--- src/rtl/key_event_decoder.sv ---
// -----------------------------------------------------------------------------
// key_event_decoder
//
// Turns a debounced key level into discrete key events held in a single-entry
// output register with valid/ready handshake.
//
//   PRESS (1)         key goes down
//   SHORT_RELEASE (2) key released before the long-press threshold
//   LONG (3)          key held for LONG_CYCLES since PRESS
//   REPEAT (4)        every REPEAT_CYCLES while in long-press
//   LONG_RELEASE (5)  key released after LONG
//
// Build option:
//   KEY_EVENT_REPEAT_EN  defined   -> REPEAT events are generated in long-press
//                        undefined -> no repeat counter, code 4 never appears
//
// Parameters:
//   LONG_CYCLES    hold time in cycles from PRESS to LONG
//   REPEAT_CYCLES  period in cycles between REPEAT events
//
// Ports:
//   sys_clk       in   clock, rising edge
//   sys_rst_n     in   asynchronous active-low reset
//   key_value     in   debounced key level, 0 = pressed (asynchronous)
//   evt_valid     out  an event is held in the output register
//   evt_code      out  event code, 0 when not valid
//   evt_ready     in   consumer accepts the held event on this edge
//   evt_overflow  out  sticky: at least one event was dropped
//   ovf_clr       in   synchronous clear of evt_overflow (set wins)
//   key_held      out  1 while the decoder is in a pressed state
// -----------------------------------------------------------------------------
module key_event_decoder #(
   parameter logic [31:0] LONG_CYCLES   = 32'd50000000,
   parameter logic [31:0] REPEAT_CYCLES = 32'd10000000
) (
   input  logic       sys_clk,
   input  logic       sys_rst_n,
   input  logic       key_value,
   output logic       evt_valid,
   output logic [2:0] evt_code,
   input  logic       evt_ready,
   output logic       evt_overflow,
   input  logic       ovf_clr,
   output logic       key_held
);

   typedef enum logic [1:0] {
      ST_IDLE  = 2'd0,
      ST_SHORT = 2'd1,
      ST_LONG  = 2'd2
   } state_t;

   localparam logic [2:0] EV_NONE          = 3'd0;
   localparam logic [2:0] EV_PRESS         = 3'd1;
   localparam logic [2:0] EV_SHORT_RELEASE = 3'd2;
   localparam logic [2:0] EV_LONG          = 3'd3;
   localparam logic [2:0] EV_LONG_RELEASE  = 3'd5;
`ifdef KEY_EVENT_REPEAT_EN
   localparam logic [2:0] EV_REPEAT        = 3'd4;
`endif

   // Counters stop at all-ones instead of wrapping back to zero.
   function automatic logic [31:0] sat_inc(input logic [31:0] v);
      return (v == 32'hFFFF_FFFF) ? v : v + 32'd1;
   endfunction

   logic [1:0]  sync_q;
   logic        key_lvl;
   state_t      state_q, state_d;
   logic [31:0] hold_cnt_q, hold_cnt_d;
   logic [2:0]  evt_gen;
   logic        evt_valid_q, evt_valid_d;
   logic [2:0]  evt_code_q, evt_code_d;
   logic        ovf_q, ovf_d;
`ifdef KEY_EVENT_REPEAT_EN
   logic [31:0] rep_cnt_q, rep_cnt_d;
`else
   // Repeat period has no effect in this build; keeps the parameter referenced.
   if (REPEAT_CYCLES == 32'd0) begin : g_repeat_unused
   end
`endif

   // Two-flop synchronizer; resets to the released level.
   always_ff @(posedge sys_clk or negedge sys_rst_n) begin
      if (!sys_rst_n) begin
         sync_q <= 2'b11;
      end else begin
         sync_q <= {sync_q[0], key_value};
      end
   end

   assign key_lvl = sync_q[1];

   // Next state and event generation. Release is tested first in every
   // pressed state so it always wins over a LONG/REPEAT due on the same cycle.
   always_comb begin
      state_d    = state_q;
      hold_cnt_d = hold_cnt_q;
`ifdef KEY_EVENT_REPEAT_EN
      rep_cnt_d  = rep_cnt_q;
`endif
      evt_gen    = EV_NONE;

      unique case (state_q)
         ST_IDLE: begin
            if (!key_lvl) begin
               state_d    = ST_SHORT;
               hold_cnt_d = 32'd0;
               evt_gen    = EV_PRESS;
            end
         end
         ST_SHORT: begin
            if (key_lvl) begin
               state_d = ST_IDLE;
               evt_gen = EV_SHORT_RELEASE;
            end else if (hold_cnt_q == LONG_CYCLES - 32'd1) begin
               state_d   = ST_LONG;
`ifdef KEY_EVENT_REPEAT_EN
               rep_cnt_d = 32'd0;
`endif
               evt_gen   = EV_LONG;
            end else begin
               hold_cnt_d = sat_inc(hold_cnt_q);
            end
         end
         ST_LONG: begin
            if (key_lvl) begin
               state_d = ST_IDLE;
               evt_gen = EV_LONG_RELEASE;
            end
`ifdef KEY_EVENT_REPEAT_EN
            else if (rep_cnt_q == REPEAT_CYCLES - 32'd1) begin
               rep_cnt_d = 32'd0;
               evt_gen   = EV_REPEAT;
            end else begin
               rep_cnt_d = sat_inc(rep_cnt_q);
            end
`endif
         end
         default: begin
            state_d = ST_IDLE;
         end
      endcase
   end

   // Output register: load when empty or being consumed on this edge;
   // otherwise the new event is lost and overflow is flagged.
   always_comb begin
      evt_valid_d = evt_valid_q;
      evt_code_d  = evt_code_q;
      ovf_d       = ovf_clr ? 1'b0 : ovf_q;

      if (evt_gen != EV_NONE) begin
         if (!evt_valid_q || evt_ready) begin
            evt_valid_d = 1'b1;
            evt_code_d  = evt_gen;
         end else begin
            ovf_d = 1'b1;
         end
      end else if (evt_valid_q && evt_ready) begin
         evt_valid_d = 1'b0;
         evt_code_d  = EV_NONE;
      end
   end

   always_ff @(posedge sys_clk or negedge sys_rst_n) begin
      if (!sys_rst_n) begin
         state_q     <= ST_IDLE;
         hold_cnt_q  <= 32'd0;
`ifdef KEY_EVENT_REPEAT_EN
         rep_cnt_q   <= 32'd0;
`endif
         evt_valid_q <= 1'b0;
         evt_code_q  <= EV_NONE;
         ovf_q       <= 1'b0;
      end else begin
         state_q     <= state_d;
         hold_cnt_q  <= hold_cnt_d;
`ifdef KEY_EVENT_REPEAT_EN
         rep_cnt_q   <= rep_cnt_d;
`endif
         evt_valid_q <= evt_valid_d;
         evt_code_q  <= evt_code_d;
         ovf_q       <= ovf_d;
      end
   end

   assign evt_valid    = evt_valid_q;
   assign evt_code     = evt_code_q;
   assign evt_overflow = ovf_q;
   assign key_held     = (state_q != ST_IDLE);

endmodule
--- config.mk ---
export PLATFORM = asap7
export DESIGN_NAME = key_event_decoder
export DESIGN_NICKNAME = d
export VERILOG_FILES = /design/src/rtl/key_event_decoder.sv
export SDC_FILE = /design/constraint.sdc
export NUM_CORES = 1
export LEC_CHECK = 0
export ABC_AREA = 1
export BUFFER_PORTS_ARGS = -buffer_cell BUFx2_ASAP7_75t_R
export CAP_MARGIN = 20
export CORE_MARGIN = 2.5
export CORE_UTILIZATION = 55
export CORNER = TC
export DETAILED_ROUTE_END_ITERATION = 10
export GPL_TIMING_DRIVEN = 0
export PLACE_DENSITY_LB_ADDON = 0.15
export SKIP_CTS_REPAIR_TIMING = 1
export SLEW_MARGIN = 20
export SYNTH_ARGS = -nofsm -noshare
export SYNTH_HDL_FRONTEND = slang
export SYNTH_SLANG_ARGS = --single-unit
--- constraint.sdc ---
# times in ps, capacitances in fF
create_clock -name sys_clk -period 480 [get_ports sys_clk]
set_input_delay 96 -clock sys_clk [delete_from_list [all_inputs] [get_ports sys_clk]]
set_output_delay 96 -clock sys_clk [all_outputs]
set_load 10 [all_outputs]
* Yosys cells after proc, flatten, opt, wreduce, memory -nomap -nowiden
Index checks and enable logic that the tools add are counted.
** Word-level totals
- Flip-flop bits (word level) :: 41
- Input port bits :: 5
- Logic and storage cells :: 53
** Operators by class
- $add $sub $neg :: 1
- Mux-type cells :: 24
- Eq/ne operators :: 11
- Reductions and logical operators :: 11
** Operator list (number)
- $mux 32 :: 4
- $pmux 32 s2 :: 1
- $add 32x1->32 const B :: 1
- $eq 32x26->1 const B :: 1
- $eq 32x32->1 const B :: 1
- $mux 2 :: 6
- $mux 3 :: 4
- $ne 2x2->1 const B :: 5
- $pmux 3 s3 :: 1
- $mux 1 :: 7
- $pmux 2 s3 :: 1
- $reduce_bool 2->1 :: 3
- $reduce_and 5->1 :: 1
- $ne 3x3->1 const B :: 1
- $reduce_and 3->1 :: 1
- $reduce_bool 3->1 :: 1
- $eq 2x1->1 const B :: 1
- $eq 2x2->1 const B :: 1
- $logic_not 2->1 :: 1
- $ne 2x1->1 const B :: 1
- $reduce_and 2->1 :: 1
- $logic_and 1x1->1 :: 1
- $logic_not 1->1 :: 1
- $logic_or 1x1->1 :: 1

* Longest topological paths before layout
Gate-level depths: netlist of the first run.
- Depth after elaboration :: 7
- Depth in mapped cells :: 12

* Worst setup path after synthesis of the first run
OpenSTA, ideal clock, no wires.
- Kind :: reg-to-reg
- From :: register hold_cnt_q[1]
- To :: register hold_cnt_q[11]
- Data required time :: 451.9 ps
- Buffers on the path :: 1
- Cell stages (with the launch flop) :: 11
- Path slack :: 139.2 ps
- Setup time :: 28.1 ps
- Arrival :: 312.7 ps
- Path through :: DFFASRHQNx1 NOR2x2 NAND2x2 NOR2x2 AND2x4 NAND2x2 NOR2x2 NOR2x2 INVx6 BUFx12f OAI22x1
** On the way
- Word-level cells in the longest chain between the ends :: 5
** Ends and longest elaborated chain
- from (decl) :: RTL line 70 : logic [31:0] hold_cnt_q, hold_cnt_d;
- from (signal assigned) :: RTL line 178 : hold_cnt_q <= hold_cnt_d;
- $add 32x1->32 :: RTL line 64 : return (v == 32'hFFFF_FFFF) ? v : v + 32'd1;
- $mux 32 :: RTL line 64
- $mux 32 :: RTL line 116 : end else if (hold_cnt_q == LONG_CYCLES - 32'd1) begin
- $mux 32 :: RTL line 113 : if (key_lvl) begin
- $pmux 32 s2 :: RTL line 104 : unique case (state_q)
Parallel ways exist; a longest one is shown, timed or not. The select of a mux whose other input is x is not followed.
A chain may end at the register's enable or synchronous reset.

* Worst setup path in the final report of the first run
- From :: register hold_cnt_q[1]
- To :: register hold_cnt_q[8]
Same word-level chain as after synthesis.

==> results of run 1 <==
[kinds of logic after synthesis]
kind of cell | count (synthesis) | synth area share [%]
buffers and inverters | 62 | 7.73
XOR/XNOR | 14 | 5.00
other | 1 | 0.0975
AO/OA/AOI/OAI | 65 | 17.3
AND/OR/NAND/NOR | 167 | 35.2
flip-flops | 41 | 34.6
[placed cells by master (no fill, tap or decap), drive strengths merged]
master / netlist / routed
OAI21: 28 / 28
NOR3: 3 / 3
NOR2: 54 / 54
BUF: 12 / 29
OR3: 8 / 8
TIEHI: 1 / 41
OR2: 2 / 2
XOR2: 12 / 12
NAND2: 64 / 64
DFFASRHQN: 41 / 41
OR4: 7 / 7
NAND3: 4 / 4
AND3: 9 / 9
AND2: 13 / 13
INV: 50 / 51
OA21: 1 / 1
AND4: 3 / 3
AO21: 9 / 9
OAI22: 16 / 16
XNOR2: 2 / 2
AOI21: 11 / 11
[path summary, 6_finish.rpt]
path / start / to
setup reg to reg: hold_cnt_q[1] / hold_cnt_q[8]
hold reg to reg: sync_q[0] / sync_q[1]
setup / recovery: hold_cnt_q[1] / hold_cnt_q[8]
hold / removal: key_value / sync_q[0]
max in group asynchronous: sys_rst_n / sync_q[0]
min in group asynchronous: sys_rst_n / evt_code[2]
[metrics by stage]
step	cells	area (µm²)
5_1_grt	472	50.1
3_3_place_gp	464	49.2
2_1_floorplan	390	46.6
4_1_cts	472	50.1
3_5_place_dp	464	49.2
6_report	472	50.1
[power by group]
group          switching [mW]  internal, mW  total [mW]
logic                  0.0468        0.0176      0.0645
registers             0.00804        0.0713      0.0793
clock network          0.0347        0.0290      0.0637
total                  0.0895         0.118       0.207
[flip-flops by register name, indices dropped and copies added (netlist names)]
register / count
hold_cnt_q: 32
evt_code: 3
state_q: 2
sync_q: 2
evt_overflow: 1
evt_valid: 1
[critical path: stages (launching register included)]
cell	delay [ps]
DFFASRHQNx1	85
NOR2x2	30
NAND2x2	34
NOR2x2	22
AND2x4	27
NAND2x2	18
NOR2x2	28
NOR2x2	43
INVx6	23
BUFx12f	27
OAI22x1	13
[routing by layer]
layer	vias up	GRT usage, %
M1	1184	-
M2	1628	11.7
M3	104	10.5
M4	18	1.05
M5	0	1.05
M6	0	0
M7	-	0
[layout make-up]
cell class	instances	area [µm²]
Clock buffer	7	0.773
Multi-Input combinational cell	246	25.8
Fill cell	477	27.4
Sequential cell	41	15.5
Inverter	50	2.30
Tap cell	64	1.87
Tie cell	41	1.79
Buffer	12	1.17
Clock inverter	1	0.0875
Timing Repair Buffer	10	0.729
[cells in the mapped netlist]
master / number
NAND2x1: 61
NOR2x1: 49
INVx1: 46
DFFASRHQNx1: 41
OAI21x1: 28
OAI22x1: 16
AND2x2: 12
XOR2x2: 12
AOI21x1: 11
AND3x1: 9
AO21x1: 9
BUFx2: 8
OR3x1: 8
OR4x1: 7
NOR2x2: 5
NAND3x1: 4
AND4x1: 3
INVx2: 3
NAND2x2: 3
NOR3x1: 3
BUFx3: 2
OR2x2: 2
XNOR2x2: 2
AND2x4: 1
BUFx12f: 1
BUFx6f: 1
INVx6: 1
OA21x2: 1
TIEHIx1: 1
==> flow_summary.json, run 1 <==
{
  "outcome": "finished clean",
  "final_util_pct": 64.6,
  "clock_skew_ps": 6.64,
  "drt_pass1_iterations": 2,
  "hold_ws_ps": 36.6,
  "hold_path_depth": 1,
  "ys_seq_area_share_pct": 34.6,
  "io_pins": 11,
  "clk_pin_slew_ps": 37,
  "grt_pass1_wl_mm": 1.32,
  "area_growth_pct": 11.6,
  "cp.required_ps": 518,
  "wl_m4_um": 51,
  "drt_drc_violations_left": 0,
  "end_kind": "register",
  "antenna_cells": 0,
  "track_usage_pct": 5.05,
  "wl_m3_um": 404,
  "finalNetCount": 412,
  "worstSetupStartpointType": "register",
  "rrSetupSlack_ps": 99,
  "clock_path_buffers": 2,
  "finalWirelength_um": 777,
  "cts_tree": "built",
  "hold_viol": 0,
  "avgSynthCellArea_um2": 0.128,
  "clock_sink_count": 41,
  "ys_ff_latch": 41,
  "vias_per_cell": 6.22,
  "clockRootBuffer": "BUFx2",
  "rows": 32,
  "routabilityCongestion": 0.578,
  "avgRoutedWirePerCell_um": 1.65,
  "final.setup.tns_ps": 0,
  "synthDistinctLibCells": 29,
  "fmax_ghz": 2.63,
  "vias": 2934,
  "die_w_um": 14.0,
  "synthDominantCellAreaShare_pct": 34.6,
  "grt_max_degree": 42,
  "period_needed_ps": 381,
  "finalMaxSlewViolations": 0,
  "fp.coreArea_um2": 77.4,
  "dp_hpwl_um": 608,
  "antenna_left": 0,
  "grt_pass1_vias": 2766,
  "cts.htree.levels": 2,
  "clk_latency_ps": 57,
  "r2r_cells": 10,
  "fp.dieH_um": 14.0,
  "drive_above_1_share_pct": 17.6,
  "synth.area.top_cells": "DFFASRHQNx1, NAND2x1, NOR2x1",
  "synth_warnings": 1,
  "worst-endpoint-arrival_ps": 418,
  "tightest_slew_ps": 190,
  "drt_iter0_drc": 38,
  "min_period_over_period_pct": 79.3,
  "grt-ovfl-total": 0,
  "slew_headroom_pct": 40.6,
  "topRoutingLayerUsed": "M5",
  "numPortBuffers": 10,
  "cellPowerDensity_nw_per_um2": 4140,
  "die-area_um2": 197,
  "total_power_mw": 0.207,
  "wl_m2_um": 312,
  "pre_cts_ws_ps": 102,
  "cts_buffers": 5,
  "power_leakage_nw": 35.8,
  "rsz0062_at_grt": "no",
  "fin_ws_ps": 99.4,
  "syn_area_um2": 44.9,
  "synth_top_cell_by_area": "DFFASRHQNx1",
  "initial_core_util_pct": 57.9,
  "crit_type": "reg2reg",
  "path_max_fanout": 10,
  "worst_hold_path_type": "in2reg",
  "ir_worst_vdd_uv": 1250,
  "setup_violations": 0,
  "max_cap_viol_count": 0,
  "syn_inst": 350
}
No activity file was read; power rests on OpenSTA's default activity.
==> run 2, diff against run 1 <==
Clock period 480 ps to 330 ps, I/O delays scaled along.
==> flow_summary.json, run 2 (same netlist as run 1, synthesis figures left out) <==
{
  "cts_tree": "built",
  "drt_pass1_iterations": 3,
  "rows": 32,
  "wl_m4_um": 61,
  "clockPowerShare_pct": 24.8,
  "fp.dieH_um": 14.0,
  "clk_latency_ps": 55,
  "drt_drc_violations_left": 0,
  "area_growth_pct": 24.6,
  "fp.coreArea_um2": 77.4,
  "antenna_cells": 0,
  "finalWirelength_um": 851,
  "total_power_mw": 0.314,
  "slew_headroom_pct": 41.3,
  "power_leakage_nw": 47.0,
  "dp.cells": 464,
  "dp_hpwl_um": 616,
  "largest_register": "hold_cnt_q",
  "dpl_cell_area_um2": 49.2,
  "die_w_um": 14.0,
  "grt_pass1_wl_mm": 1.30,
  "cts_buffers": 5,
  "end_kind": "register",
  "cellPowerDensity_nw_per_um2": 5620,
  "fill_cells": 421,
  "clock_skew_ps": 5.47,
  "crit_type": "reg2reg",
  "p_int_mw": 0.179,
  "setup_violations": 0,
  "rsz0062_at_grt": "yes",
  "io_pins": 11,
  "fmax_ghz": 3.05,
  "initial_core_util_pct": 57.9,
  "r2r_start": "hold_cnt_q[1]",
  "path_max_fanout": 7,
  "worst_hold_path_type": "in2reg",
  "worstSetupStartpointType": "register",
  "period_needed_ps": 327,
  "wl_m3_um": 453,
  "grt-ovfl-total": 0,
  "clk_pin_slew_ps": 39,
  "clockRootBuffer": "BUFx2",
  "layout_commonest_cell": "NAND2x1",
  "routabilityCongestion": 0.576,
  "numPortBuffers": 10,
  "instances_no_fill": 523,
  "final.setup.tns_ps": 0,
  "final_util_pct": 72.2,
  "layout_common_cells": "NAND2x1, NOR2x1, INVx1, BUFx3",
  "outcome": "finished clean",
  "pre_cts_ws_ps": -47.8,
  "finalMaxSlewViolations": 0,
  "cts.htree.levels": 2,
  "largest_register_ffs": 32,
  "drive_above_1_share_pct": 29.6,
  "worst-endpoint-arrival_ps": 364,
  "combPwrFrac_pct": 38.6,
  "grt_max_degree": 42,
  "hold_ws_ps": 5.20,
  "vias_per_cell": 6.15,
  "tightest_slew_ps": 188,
  "topRoutingLayerUsed": "M5",
  "ir_worst_vdd_uv": 1990,
  "switching_power_mw": 0.135,
  "worst_r2r_endpoint": "hold_cnt_q[17]",
  "cp.required_ps": 367,
  "hold_viol": 0,
  "antenna_left": 0,
  "max_cap_viol_count": 0,
  "clock_path_buffers": 2,
  "fin_ws_ps": 2.55,
  "r2r_cells": 11,
  "vias": 3215,
  "hold_path_end": "sync_q[0]",
  "min_period_over_period_pct": 99.2,
  "hold_start": "key_value",
  "wl_m2_um": 329,
  "hold_path_depth": 1,
  "seqPwrFrac_pct": 36.5,
  "rrSetupSlack_ps": 3,
  "fin_area_um2": 55.9,
  "switching_share_pct": 43.0,
  "avgRoutedWirePerCell_um": 1.63,
  "clock_sink_count": 41,
  "die-area_um2": 197,
  "finalNetCount": 463,
  "grt_pass1_vias": 2748,
  "track_usage_pct": 4.98,
  "drt_iter0_drc": 62
}
[run 2: cell types whose count changed in the layout (fill, tap and decap cells not counted), moves of 7 or more]
cell	change
BUFx3	+41
BUFx6f	+9
NAND2x1	-7
NAND2x2	+7
[run 2: how the worst max path moves through the flow]
stage | endpoint | slack [ps] | from
2_1_floorplan | hold_cnt_q[16] | -9 | hold_cnt_q[1]
5_1_grt | hold_cnt_q[17] | -7 | hold_cnt_q[1]
3_3_place_gp | hold_cnt_q[11] | -44 | hold_cnt_q[1]
4_1_cts | hold_cnt_q[9] | -51 | hold_cnt_q[1]
3_5_place_dp | hold_cnt_q[11] | -48 | hold_cnt_q[1]
6_report | hold_cnt_q[17] | 3 | hold_cnt_q[1]
[run 2: layout make-up]
cell class	instances	area, µm²	share of cell area, %
multi-input cells	246	26.6	47.6
flip-flops and latches	41	15.5	27.8
repair buffers	61	5.83	10.4
inverters	50	2.35	4.20
well taps	64	1.87	3.34
tie cells	41	1.79	3.21
plain buffers	12	1.22	2.19
clock buffers	7	0.612	1.10
clock inverters	1	0.0729	0.130
[run 2: critical path, stage by stage (launching register included)]
cell,delay (ps)
DFFASRHQNx1,80
NOR2x2,26
NAND2x2,30
INVx2,14
NAND2x1,14
NOR2x1,19
NAND2x2,21
AOI21x1,21
NOR2x2,30
BUFx3,26
NOR2x1,10
AOI21x1,14
[run 2: power by group through the flow]
stage	clock network [mW]	logic (mW)	registers, mW
6_report	0.0781	0.121	0.115
5_1_grt	0.0837	0.127	0.116
4_1_cts	0.0798	0.0944	0.115
3_5_place_dp	0	0.0941	0.119
3_3_place_gp	0	0.0932	0.119
2_1_floorplan	0	0.0792	0.118
[run 2: routing by layer]
layer	vias up	global-route usage, %
M1	1284	-
M2	1788	11.6
M3	132	10.4
M4	11	1.05
M5	0	0.862
M6	0	0
M7	-	0
==> run 3, diff against run 2 <==
Clock period 330 ps to 370 ps, I/O delays scaled along.
==> flow_summary.json, run 3 (same netlist as run 1, synthesis figures left out) <==
{
  "outcome": "finished clean",
  "fill_cells": 465,
  "io_pins": 11,
  "hold_ws_ps": 14.5,
  "r2r_start": "hold_cnt_q[1]",
  "fin_ws_ps": 13.7,
  "dp_hpwl_um": 608,
  "critPathLaunch": "hold_cnt_q[1]",
  "wl_m4_um": 54,
  "r2r_cells": 10,
  "layout_common_cells": "NAND2x1, NOR2x1, INVx1, DFFASRHQNx1, TIEHIx1",
  "die_w_um": 14.0,
  "vias_per_cell": 6.13,
  "rsz0062_at_grt": "no",
  "power_leakage_nw": 37.2,
  "layout_commonest_cell": "NAND2x1",
  "dp.cells": 464,
  "wl_m2_um": 314,
  "avgRoutedWirePerCell_um": 1.64,
  "min_period_over_period_pct": 96.3,
  "track_usage_pct": 5.05,
  "cts.htree.levels": 2,
  "crit_end": "hold_cnt_q[22]",
  "drt_drc_violations_left": 0,
  "clk_pin_slew_ps": 37,
  "cp_num_cells": 10,
  "finalWirelength_um": 789,
  "use_m2_pct": 11.7,
  "clock_sink_count": 41,
  "fp.dieH_um": 14.0,
  "antenna_cells": 0,
  "path_buf_inv": 1,
  "wl_m3_um": 410,
  "largest_register_ffs": 32,
  "cts_tree": "built",
  "die-area_um2": 197,
  "drive_above_1_share_pct": 20.1,
  "pre_cts_ws_ps": -8.32,
  "finalNetCount": 422,
  "cts_buffers": 5,
  "final.setup.tns_ps": 0,
  "instances_no_fill": 482,
  "busiest_layer": "M2",
  "cp_top_family": "simple AND/OR/NAND/NOR gates",
  "fp.coreArea_um2": 77.4,
  "multiInputGateArea_um2": 25.9,
  "setup_violations": 0,
  "drt_pass1_iterations": 2,
  "worst-endpoint-arrival_ps": 394,
  "use_m4_pct": 1.05,
  "finalMaxSlewViolations": 0,
  "hold_viol": 0,
  "numPortBuffers": 10,
  "grt_max_degree": 42,
  "fin_area_um2": 51.1,
  "initial_core_util_pct": 57.9,
  "grt_pass1_wl_mm": 1.32,
  "final_util_pct": 65.9,
  "max_stage_delay_ps": 85,
  "worst_hold_path_type": "in2reg",
  "clockRootBuffer": "BUFx2",
  "fmax_ghz": 2.81,
  "tightest_slew_ps": 191,
  "vias": 2956,
  "dpl_cell_area_um2": 49.2,
  "worst_r2r_endpoint": "hold_cnt_q[22]",
  "clock_path_buffers": 2,
  "crit_type": "reg2reg",
  "drt_iter0_drc": 34,
  "slew_headroom_pct": 40.3,
  "grt_pass1_vias": 2766,
  "grt-ovfl-total": 0,
  "ir_worst_vdd_uv": 1630,
  "cp.required_ps": 408,
  "path_max_fanout": 8,
  "worstSetupStartpointType": "register",
  "max_cap_viol_count": 0,
  "period_needed_ps": 356,
  "clock_skew_ps": 7.00,
  "total_power_mw": 0.274,
  "cpMostUsedCell": "NOR2x2",
  "end_kind": "register",
  "clk_latency_ps": 57,
  "cellPowerDensity_nw_per_um2": 5370,
  "area_growth_pct": 13.8,
  "largest_register": "hold_cnt_q",
  "register_area_um2": 15.5,
  "rrSetupSlack_ps": 14,
  "routabilityCongestion": 0.578,
  "cp_cell_sequence": "NOR2x2 > NAND2x2 > NOR2x2 > AND2x4 > NAND2x2 > NOR2x2 > NOR2x2 > BUFx3 > NAND2x1 > OAI21x1",
  "rows": 32,
  "slowest_stage": "DFFASRHQNx1",
  "antenna_left": 0,
  "grtUsagem3_pct": 10.5
}
## run 3: cell count changes in the layout (fill, tap and decap cells not counted), moves of 2 or more
| cell | change |
|---|---|
| BUFx10 | +2 |
| BUFx3 | -31 |
| BUFx6f | -9 |
| INVx1 | +2 |
| INVx3 | -2 |
| NAND2x1 | +5 |
| NAND2x2 | -5 |
| NOR2x1 | +2 |
| NOR2x2 | -2 |
## run 3: how the worst min path moves through the flow
| stage | from | to | cells after the start |
|---|---|---|---|
| 3_3_place_gp | sync_q[0] | sync_q[1] | 1 |
| 4_1_cts | key_value | sync_q[0] | 1 |
| 2_1_floorplan | sync_q[0] | sync_q[1] | 1 |
| 3_5_place_dp | sync_q[0] | sync_q[1] | 1 |
| 6_report | key_value | sync_q[0] | 1 |
| 5_1_grt | key_value | sync_q[0] | 1 |
## run 3: worst reg2reg max path: stages (launching register included)
cell	delay (ps)
DFFASRHQNx1	85
NOR2x2	31
NAND2x2	35
NOR2x2	24
AND2x4	27
NAND2x2	18
NOR2x2	29
NOR2x2	28
BUFx3	35
NAND2x1	16
OAI21x1	12
## run 3: area by class of cell
class | instances | share of cell area, %
plain buffers | 12 | 2.28
clock buffers | 7 | 1.51
clock inverters | 1 | 0.171
inverters | 50 | 4.51
multi-input cells | 246 | 50.8
flip-flops and latches | 41 | 30.4
well taps | 64 | 3.66
tie cells | 41 | 3.51
repair buffers | 20 | 3.14
## run 3: power breakdown
| group | internal (mW) | switching [mW] |
|---|---|---|
| Combinational | 0.0267 | 0.0619 |
| Clock | 0.0376 | 0.0450 |
| Sequential | 0.0924 | 0.0104 |
## run 3: routing by layer
layer / share of wire [%] / vias to the layer above
M5: 1.3 / 0
M3: 52 / 109
M1: - / 1204
M4: 6.8 / 18
M6: 0 / 0
M7: 0 / -
M2: 40 / 1625
